[src/rtl/request_scheduler_if.sv]
// Bus between the button/car side and request_scheduler.
// Carries the raw button levels, car position and door/arrival status in one
// direction, and the latched calls plus direction/stop decisions in the other.
interface request_scheduler_if #(
  parameter int FLOORS = 4,
  parameter int POS_W  = 2
);
  // Signalling contract: there is no valid/ready handshake on this bus.
  // Buttons, position and door_open are levels sampled on every rising clock
  // edge; arrive is a single-cycle pulse; every output is a register that the
  // consumer may sample on any rising edge.
  logic [FLOORS-1:0] btn_up;
  logic [FLOORS-1:0] btn_down;
  logic [FLOORS-1:0] btn_in;
  logic [POS_W-1:0]  position;
  logic              arrive;
  logic              door_open;
  logic [FLOORS-1:0] req_up;
  logic [FLOORS-1:0] req_down;
  logic [FLOORS-1:0] req_in;
  logic [1:0]        dir;
  logic              stop_here;
  logic              pending;

  // Button panel / car controller side
  modport master (
    output btn_up, btn_down, btn_in, position, arrive, door_open,
    input  req_up, req_down, req_in, dir, stop_here, pending
  );

  // Scheduler side
  modport slave (
    input  btn_up, btn_down, btn_in, position, arrive, door_open,
    output req_up, req_down, req_in, dir, stop_here, pending
  );
endinterface

[src/rtl/request_scheduler.sv]
// request_scheduler: latches hall-up, hall-down and car calls, clears them when
// served at an open door, and runs the IDLE/UP/DOWN direction state machine.
// The dir output is the state register itself.
// Optional feature macro: REQUEST_SCHEDULER_CANCEL_EN -- a fresh press of an
// already latched car call cancels it (service at the door still wins).
module request_scheduler #(
  parameter int FLOORS = 4,
  parameter int POS_W  = 2
) (
  input  logic               clk,
  input  logic               reset,
  request_scheduler_if.slave bus
);

  typedef enum logic [1:0] {
    IDLE = 2'b00,
    UP   = 2'b01,
    DOWN = 2'b10
  } dir_t;

  localparam logic [POS_W:0]    FLOOR_CNT = (POS_W+1)'(FLOORS);
  // No hall-up button on the top floor, no hall-down button on the bottom floor.
  localparam logic [FLOORS-1:0] UP_OK     = {1'b0, {(FLOORS-1){1'b1}}};
  localparam logic [FLOORS-1:0] DOWN_OK   = {{(FLOORS-1){1'b1}}, 1'b0};

  logic [FLOORS-1:0] up_q, up_prev, down_q, down_prev, in_q, in_prev;
  logic [FLOORS-1:0] req_up_r, req_down_r, req_in_r;
  logic [FLOORS-1:0] req_up_n, req_down_n, req_in_n;
  logic [FLOORS-1:0] rise_up, rise_down, rise_in;
  logic [FLOORS-1:0] clr_up, clr_down, clr_in, cancel_in;
  logic [FLOORS-1:0] pos_hot, above_mask, below_mask, all_req;
  logic              pos_ok, serve;
  logic              above, below, here;
  logic              here_up, here_down, here_in;
  logic              stop_r, stop_n, pending_r;
  dir_t              dir_r, dir_n;

  // Button history: first stage samples the raw level, second holds the previous sample
  always_ff @(posedge clk or posedge reset) begin
    if (reset) begin
      up_q      <= '0;
      up_prev   <= '0;
      down_q    <= '0;
      down_prev <= '0;
      in_q      <= '0;
      in_prev   <= '0;
    end else begin
      up_q      <= bus.btn_up;
      up_prev   <= up_q;
      down_q    <= bus.btn_down;
      down_prev <= down_q;
      in_q      <= bus.btn_in;
      in_prev   <= in_q;
    end
  end

  // Floor decode: one-hot of the current floor and masks of floors above/below it
  always_comb begin
    pos_ok     = {1'b0, bus.position} < FLOOR_CNT;
    pos_hot    = '0;
    above_mask = '0;
    below_mask = '0;
    for (int i = 0; i < FLOORS; i++) begin
      pos_hot[i]    = pos_ok && (POS_W'(i) == bus.position);
      above_mask[i] = pos_ok && (POS_W'(i) > bus.position);
      below_mask[i] = pos_ok && (POS_W'(i) < bus.position);
    end
  end

  // Request summaries and per-floor service/set terms
  always_comb begin
    all_req   = req_up_r | req_down_r | req_in_r;
    above     = |(all_req & above_mask);
    below     = |(all_req & below_mask);
    here      = |(all_req & pos_hot);
    here_up   = |(req_up_r & pos_hot);
    here_down = |(req_down_r & pos_hot);
    here_in   = |(req_in_r & pos_hot);

    rise_up   = up_q & ~up_prev & UP_OK;
    rise_down = down_q & ~down_prev & DOWN_OK;
    rise_in   = in_q & ~in_prev;

    // Calls at an open door are served; hall calls only in the travel direction
    serve     = bus.door_open && pos_ok;
    clr_in    = serve ? pos_hot : '0;
    clr_up    = (serve && dir_r != DOWN) ? pos_hot : '0;
    clr_down  = (serve && dir_r != UP) ? pos_hot : '0;

`ifdef REQUEST_SCHEDULER_CANCEL_EN
    cancel_in = rise_in & req_in_r;
`else
    cancel_in = '0;
`endif

    // Clear is applied last so that service beats a same-cycle press
    req_up_n   = (req_up_r | rise_up) & ~clr_up;
    req_down_n = (req_down_r | rise_down) & ~clr_down;
    req_in_n   = (req_in_r | rise_in) & ~cancel_in & ~clr_in;
  end

  // Direction next-state and stop decision
  always_comb begin
    dir_n  = dir_r;
    stop_n = 1'b0;
    if (pos_ok && (bus.arrive || dir_r == IDLE)) begin
      case (dir_r)
        IDLE:    dir_n = above ? UP : (below ? DOWN : IDLE);
        UP:      dir_n = above ? UP : (below ? DOWN : IDLE);
        DOWN:    dir_n = below ? DOWN : (above ? UP : IDLE);
        default: dir_n = IDLE;
      endcase
    end
    if (pos_ok) begin
      case (dir_r)
        UP:      stop_n = here_in || here_up || (!above && here_down);
        DOWN:    stop_n = here_in || here_down || (!below && here_up);
        default: stop_n = here;
      endcase
    end
  end

  // Request latches, direction state and registered status outputs
  always_ff @(posedge clk or posedge reset) begin
    if (reset) begin
      req_up_r   <= '0;
      req_down_r <= '0;
      req_in_r   <= '0;
      dir_r      <= IDLE;
      stop_r     <= 1'b0;
      pending_r  <= 1'b0;
    end else begin
      req_up_r   <= req_up_n;
      req_down_r <= req_down_n;
      req_in_r   <= req_in_n;
      dir_r      <= dir_n;
      stop_r     <= stop_n;
      pending_r  <= |all_req;
    end
  end

  assign bus.req_up    = req_up_r;
  assign bus.req_down  = req_down_r;
  assign bus.req_in    = req_in_r;
  assign bus.dir       = dir_r;
  assign bus.stop_here = stop_r;
  assign bus.pending   = pending_r;

endmodule
[src/flat_wrapper.sv]
// flat-port wrapper written by rule: the top's interface ports become plain ports
module request_scheduler_flat 
#(
  parameter int FLOORS = 4,
  parameter int POS_W  = 2
)
  (clk, reset, bus_btn_up, bus_btn_down, bus_btn_in, bus_position, bus_arrive, bus_door_open, bus_req_up, bus_req_down, bus_req_in, bus_dir, bus_stop_here, bus_pending);
  request_scheduler_if #(.FLOORS(FLOORS), .POS_W(POS_W)) bus_i ();
  input  logic clk;
  input  logic reset;
  input wire logic [$bits(bus_i.btn_up)-1:0] bus_btn_up;
  input wire logic [$bits(bus_i.btn_down)-1:0] bus_btn_down;
  input wire logic [$bits(bus_i.btn_in)-1:0] bus_btn_in;
  input wire logic [$bits(bus_i.position)-1:0] bus_position;
  input wire logic [$bits(bus_i.arrive)-1:0] bus_arrive;
  input wire logic [$bits(bus_i.door_open)-1:0] bus_door_open;
  output wire logic [$bits(bus_i.req_up)-1:0] bus_req_up;
  output wire logic [$bits(bus_i.req_down)-1:0] bus_req_down;
  output wire logic [$bits(bus_i.req_in)-1:0] bus_req_in;
  output wire logic [$bits(bus_i.dir)-1:0] bus_dir;
  output wire logic [$bits(bus_i.stop_here)-1:0] bus_stop_here;
  output wire logic [$bits(bus_i.pending)-1:0] bus_pending;
  assign bus_i.btn_up = bus_btn_up;
  assign bus_i.btn_down = bus_btn_down;
  assign bus_i.btn_in = bus_btn_in;
  assign bus_i.position = bus_position;
  assign bus_i.arrive = bus_arrive;
  assign bus_i.door_open = bus_door_open;
  assign bus_req_up = bus_i.req_up;
  assign bus_req_down = bus_i.req_down;
  assign bus_req_in = bus_i.req_in;
  assign bus_dir = bus_i.dir;
  assign bus_stop_here = bus_i.stop_here;
  assign bus_pending = bus_i.pending;
  request_scheduler #(.FLOORS(FLOORS), .POS_W(POS_W)) u_core (.clk(clk), .reset(reset), .bus(bus_i));
endmodule
[config.mk]
export PLATFORM = ihp-sg13g2
export DESIGN_NAME = request_scheduler_flat
export DESIGN_NICKNAME = d
export VERILOG_FILES = /design/src/rtl/request_scheduler_if.sv /design/src/rtl/request_scheduler.sv /design/src/flat_wrapper.sv
export SDC_FILE = /design/constraint.sdc
export NUM_CORES = 1
export LEC_CHECK = 0
export BUFFER_PORTS_ARGS = -buffer_cell sg13g2_buf_2
export CORE_MARGIN = 30
export CORE_UTILIZATION = 52
export CTS_CLUSTER_DIAMETER = 150
export DETAILED_ROUTE_END_ITERATION = 16
export GPL_ROUTABILITY_DRIVEN = 0
export GPL_TIMING_DRIVEN = 0
export PLACE_DENSITY = 0.87
export SLEW_MARGIN = 40
export SYNTH_ARGS = -nofsm -noshare
export SYNTH_HDL_FRONTEND = slang
export SYNTH_SLANG_ARGS = --single-unit
[constraint.sdc]
create_clock -name clk -period 1.8 [get_ports clk]
set_input_delay 0.18 -clock clk [delete_from_list [all_inputs] [get_ports clk]]
set_output_delay 0.18 -clock clk [all_outputs]
set_load 0.01 [all_outputs]
==> run metrics, run 1 <==
hpwl dp=3810 µm; Setup crit start kind=register; Slew headroom=0.913; largest cells by area after synthesis=dfrbpq_1 (67%), a21oi_1 (8.6%), mux4_1 (5.8%); Max-Cap Viols=0; Hold-fix buffers, CTS=0; ANT cells=0; Rows=18; Seq pwr share=0.658; CTS tree=built; commonest cells after routing, fill and taps aside=dfrbpq_1 (36), buf_2 (30), a21oi_1 (25); Die W=131 µm; first-pass GRT wire length=7450 µm; Synth Instances=118; largest net degree at the start of global routing=9; slowest stage cell, crit path=mux4_1; synthesized net count=136; initial antenna violation count=0; Hold/Removal Path Class=input pin to register; Pint=1.48 mW; clock transition at the registers of the reported paths=0.04 ns; Yosys top cell by area=dfrbpq_1; DR WL/cell=28.4 µm; number of global-route vias before repair=1077; Via density=6.08; Final ANT Viol Nets=0; max frequency=975 MHz; Post-Syn Area=2650 µm²; gr ovfl total=0; Slew @ Worst Pin=0.219 ns; Critical Path, Cell by Cell=nor3_1 -> mux4_1 -> a21oi_1 -> nor2_1 -> o21ai_1; Cell Pwr Density=590 nW/µm²; Setup Viol. Count Final=0; synthesized area per cell=22.4 µm²; status=finished clean; CTS Buffer Depth=2; CTS Sinks=36; n_taps=0; Crit path largest cell delay=0.26 ns; Worst EP required=1.90 ns; switch share=0.202; worst reg2reg startpoint=u_core.bus.req_down[2]$_DFF_PP0_; Psw=374 µW; Core Region=4830 µm²; Die Area=17300 µm²; Netlist cell types=22; capturing element type of the critical path=register; Clock Latency Late Sink=0.22 ns; Comb power frac=0.142; DR vias=1033; Area growth syn-to-layout=18.5%; Max H-tree Level=3; Overall Global Routing Usage=0.0401; Crit Path Max Fanout=5; initial core utilization=0.548; final hold viol count=0; first-pass iteration count of the detailed router=4; I/O pin count=34; Yosys reg bits=36; Remaining DRCs=0; # fillers=243; nets=186; clock share of power=0.200; Worst EP arrival=1.13 ns; area share of the largest cell type after synthesis=0.666; cts repair resizes=0; maximum vdd drop=4.59 mV; crit path from=u_core.bus.req_down[2]$_DFF_PP0_; setup TNS=0 ns; CTS Buf Count=9; critical path class=register to register; min-delay src=bus_btn_up[0]; RSZ-0062 raised after global routing=false; Detailed Route Iter0 Violations=66; most common cell after layout, fill and taps aside=dfrbpq_1; Final min period=1.03 ns; Ys Warns=1; Tcrit/Tclk final=0.570; final wirelength=4820 µm; port bufs=30; skew final=0.00516 ns; fraction of layout cells with a size suffix above 1=0.265; Final Max Tran Viols=0; P_leak=125 nW; total chip power=1.85 mW; Die Ht=131 µm; Root Buffer=buf_4; post-CTS setup buffers=0; max-fanout violation count=0; sequential element share of the synthesized area=0.666
==> sequential cells by signal, indices dropped and copies added (netlist names) <==
name                  count
u_core.bus.dir            2
u_core.bus.pending        1
u_core.bus.req_down       4
u_core.bus.req_in         4
u_core.bus.req_up         4
u_core.bus.stop_here      1
u_core.down_prev          3
u_core.down_q             3
u_core.in_prev            4
u_core.in_q               4
u_core.up_prev            3
u_core.up_q               3
==> worst max-delay path, delay by kind of cell, from the launching register on <==
| kind | cells | cell delay (ns) |
|---|---|---|
| AO/OA/AOI/OAI | 2 | 0.14 |
| AND/OR/NAND/NOR | 2 | 0.29 |
| multiplexers | 1 | 0.26 |
| flip-flops | 1 | 0.23 |
==> power by group through the flow <==
stage	Combinational (mW)	Sequential [mW]	Clock [mW]
floorplan	0.128	1.24	0
global placement	0.236	1.24	0
detailed placement	0.267	1.23	0
CTS	0.268	1.22	0.386
global route	0.290	1.23	0.418
finish	0.263	1.22	0.371
==> cells by family (layout without fill, tap and decap cells) <==
family | Yosys count | count (layout) | share of synthesized area
mux | 4 | 4 | 0.0575
compound gates | 35 | 35 | 0.125
buf+inv | 18 | 70 | 0.0589
flops | 36 | 36 | 0.666
simple gates | 25 | 25 | 0.0925
==> metal layers <==
metal / GRT usage / wire [µm]
Metal5: 0 / 0
Metal2: 0.102 / 2530
Metal4: 0.000783 / 162
Metal3: 0.0623 / 2130
==> synthesized netlist by cell type (all sizes together) <==
master  count
inv        16
and2        4
a21oi      26
nor2        5
o21ai       6
nand2b      2
nor3        4
nand4       2
nand3       1
or3         3
nand2       2
a22oi       1
a21o        2
mux4        4
dfrbpq     36
nor2b       1
or2         1
buf         2
==> stage by stage <==
| step | utilization | hold WS (ns) | instance area, µm² | setup WS [ns] | cells |
|---|---|---|---|---|---|
| finish | 0.649 | 0.0469 | 3140 | 0.774 | 170 |
| global route | 0.649 | 0.0155 | 3140 | 0.725 | 170 |
| CTS | 0.649 | 0.0377 | 3140 | 0.808 | 170 |
| detailed placement | 0.618 | 0.201 | 2990 | 0.594 | 157 |
| global placement | 0.604 | 0.196 | 2920 | 0.561 | 148 |
| floorplan | - | 0.194 | 2650 | 0.787 | 118 |
==> path summary, 6_finish.rpt <==
| check | cells after the start | slack (ns) | endpoint |
|---|---|---|---|
| worst max-delay path | 5 | 0.77 | u_core.bus.stop_here$_DFF_PP0_ |
| worst min-delay path | 1 | 0.05 | u_core.up_q[0]$_DFF_PP0_ |
| worst max register to register | 5 | 0.77 | u_core.bus.stop_here$_DFF_PP0_ |
| worst min register to register | 0 | 0.21 | u_core.in_prev[1]$_DFF_PP0_ |
| max in group asynchronous | 4 | 1.15 | u_core.up_prev[1]$_DFF_PP0_ |
| min in group asynchronous | 3 | 0.36 | u_core.bus.req_up[2]$_DFF_PP0_ |
==> layout make-up <==
class,count,area [µm²],share of cell area
sequential,36,1760,0.562
multi-input combinational,64,729,0.232
timing repair buffer,39,337,0.108
clock buffer,9,131,0.0416
inverter,16,87.1,0.0277
buffer,2,68.9,0.0220
clock inverter,4,21.8,0.00694
(Power assumes the default switching activity.)
==> run 2, diff against run 1 <==
Clock period 1.8 ns to 0.95 ns, I/O delays scaled along.
==> run 2 against run 1 <==
  * Sequential cell count did not move
  * Routed wire length grew 11%
  * Sequential power up 91%
  * Sequential share of layout area is 3.7 points lower
  * Global-route usage increased by 0.19 points
  * Clock skew grew 0.0023 ns
  * Die area did not move
  * Via count grew 9.2%
  * Core utilization increased by 5.2 points
  * Critical endpoint is now u_core.bus.dir[0]$_DFFE_PP0P_
==> run metrics, run 2 (synthesis gave the netlist of run 1 again) <==
Area growth syn-to-layout=27.9%; Worst Hold Endpoint=u_core.bus.dir[0]$_DFFE_PP0P_; first-pass iteration count of the detailed router=4; first-pass GRT wire length=7860 µm; clock transition at the registers of the reported paths=0.05 ns; Worst Reg2Reg Path Length in Cells=5; RSZ-0062 raised after global routing=true; commonest cells after routing, fill and taps aside=buf_2 (30), dfrbpq_1 (27), a21oi_1 (25); DR vias=1128; Final min period=0.949 ns; reg-to-reg endpoint=u_core.bus.dir[0]$_DFFE_PP0P_; final instance count without filler cells=187; Worst EP arrival=1.04 ns; Setup crit start kind=register; max frequency=1050 MHz; CTS Buf Count=9; I/O pin count=34; Slew @ Worst Pin=0.225 ns; final hold viol count=0; maximum vdd drop=8.95 mV; Clock Latency Late Sink=0.22 ns; nets=203; number of global-route vias before repair=1099; capturing element type of the critical path=register; Core Region=4830 µm²; Die Ht=131 µm; min-delay src=bus_arrive; Root Buffer=buf_4; Worst EP required=1.04 ns; Setup Viol. Count Final=0; Placed Instances=157; P_leak=115 nW; Detailed Route Iter0 Violations=125; Hold Path Cell Cnt=2; Hold/Removal Path Class=input pin to register; Die Area=17300 µm²; Max H-tree Level=3; status=finished clean; Die W=131 µm; fraction of layout cells with a size suffix above 1=0.305; initial core utilization=0.548; Hold Worst Slack=0.0318 ns; ANT cells=0; skew final=0.00750 ns; Crit Path Max Fanout=4; Remaining DRCs=0; initial antenna violation count=0; final wirelength=5340 µm; hpwl dp=3810 µm; Rows=18; # fillers=223; Final ANT Viol Nets=0; worst reg2reg startpoint=u_core.bus.req_down[2]$_DFF_PP0_; Max-Cap Viols=0; port bufs=30; CTS Sinks=36; Via density=6.03; Tcrit/Tclk final=0.999; largest net degree at the start of global routing=9; gr ovfl total=0; Cell Pwr Density=1060 nW/µm²; R2R setup slack=0.001 ns; n_taps=0; DR WL/cell=28.6 µm; Slew headroom=0.910; Final Max Tran Viols=0; critical path class=register to register; most common cell after layout, fill and taps aside=buf_2; CTS tree=built; CTS Buffer Depth=2; Overall Global Routing Usage=0.0420; max-fanout violation count=0
==> run 2: cell types whose count changed in the layout (fill, tap and decap cells not counted) <==
cell           delta
dlygate4sd3_1    +10
nor3_1            -2
nand2b_1          -1
dfrbpq_2          +9
dfrbpq_1          -9
nand2b_2          +1
buf_1             +7
nor3_2            +2
==> run 2: routing by layer <==
layer / routed length, µm / track usage / share of wire / up-vias
Metal4: 303 / 0.00131 / 0.057 / 0
Metal5: 0 / 0 / 0 / -
Metal1: - / - / - / 571
Metal2: 2840 / 0.106 / 0.53 / 503
Metal3: 2200 / 0.0654 / 0.41 / 54
==> run 2: worst max-delay path, cell delays in order (launching register included) <==
cell and delay, ns:
dfrbpq_2 0.21, or3_1 0.16, a22oi_1 0.14, nand4_1 0.14, a21o_1 0.13, o21ai_1 0.04
==> run 2: cell type report <==
cell class                      instances  area, µm²  area share
Buffer                                  2       68.9      0.0203
Clock buffer                            9        131      0.0385
Clock inverter                          4       21.8     0.00642
Inverter                               16       87.1      0.0257
Multi-Input combinational cell         64        749       0.221
Sequential cell                        36       1780       0.525
Timing Repair Buffer                   56        552       0.163
==> run 2: stage by stage <==
step / power [mW] / TNS (ns) / util / setup slack (ns) / instance area [µm²]
floorplan: 2.59 / 0 / - / 0.0219 / 2650
global placement: 2.79 / -7.08 / 0.604 / -0.204 / 2920
detailed placement: 2.83 / -0.254 / 0.618 / -0.171 / 2990
CTS: 3.58 / 0 / 0.687 / 0.00169 / 3320
global route: 3.75 / -0.0640 / 0.701 / -0.0250 / 3390
finish: 3.61 / 0 / 0.701 / 0.00117 / 3390
==> run 2: worst max path at each step <==
stage,from,end,slack [ns],cells after the start
4_1_cts,u_core.bus.req_up[0]$_DFF_PP0_,u_core.bus.dir[0]$_DFFE_PP0P_,0.002,5
2_1_floorplan,reset,u_core.bus.dir[0]$_DFFE_PP0P_,0.02,1
3_3_place_gp,reset,u_core.bus.pending$_DFF_PP0_,-0.20,2
6_report,u_core.bus.req_down[2]$_DFF_PP0_,u_core.bus.dir[0]$_DFFE_PP0P_,0.001,5
5_1_grt,u_core.bus.req_up[3]$_DFF_PP0_,u_core.bus.stop_here$_DFF_PP0_,-0.02,5
3_5_place_dp,bus_position[1],u_core.bus.stop_here$_DFF_PP0_,-0.17,7
==> run 2: power breakdown <==
group          total (mW)  switching (mW)  internal, mW
registers            2.33           0.100          2.23
logic               0.563           0.294         0.269
clock network       0.717           0.358         0.360
total                3.61           0.752          2.86
==> run 2: repair_timing <==
action | in CTS | in global routing
setup buffers | 1 | 6
pin swaps | 1 | 4
hold buffers | 10 | 0
endpoints found under the setup margin | 3 | 3
gates resized for setup | 3 | 9
endpoints found under the hold margin | 10 | 0
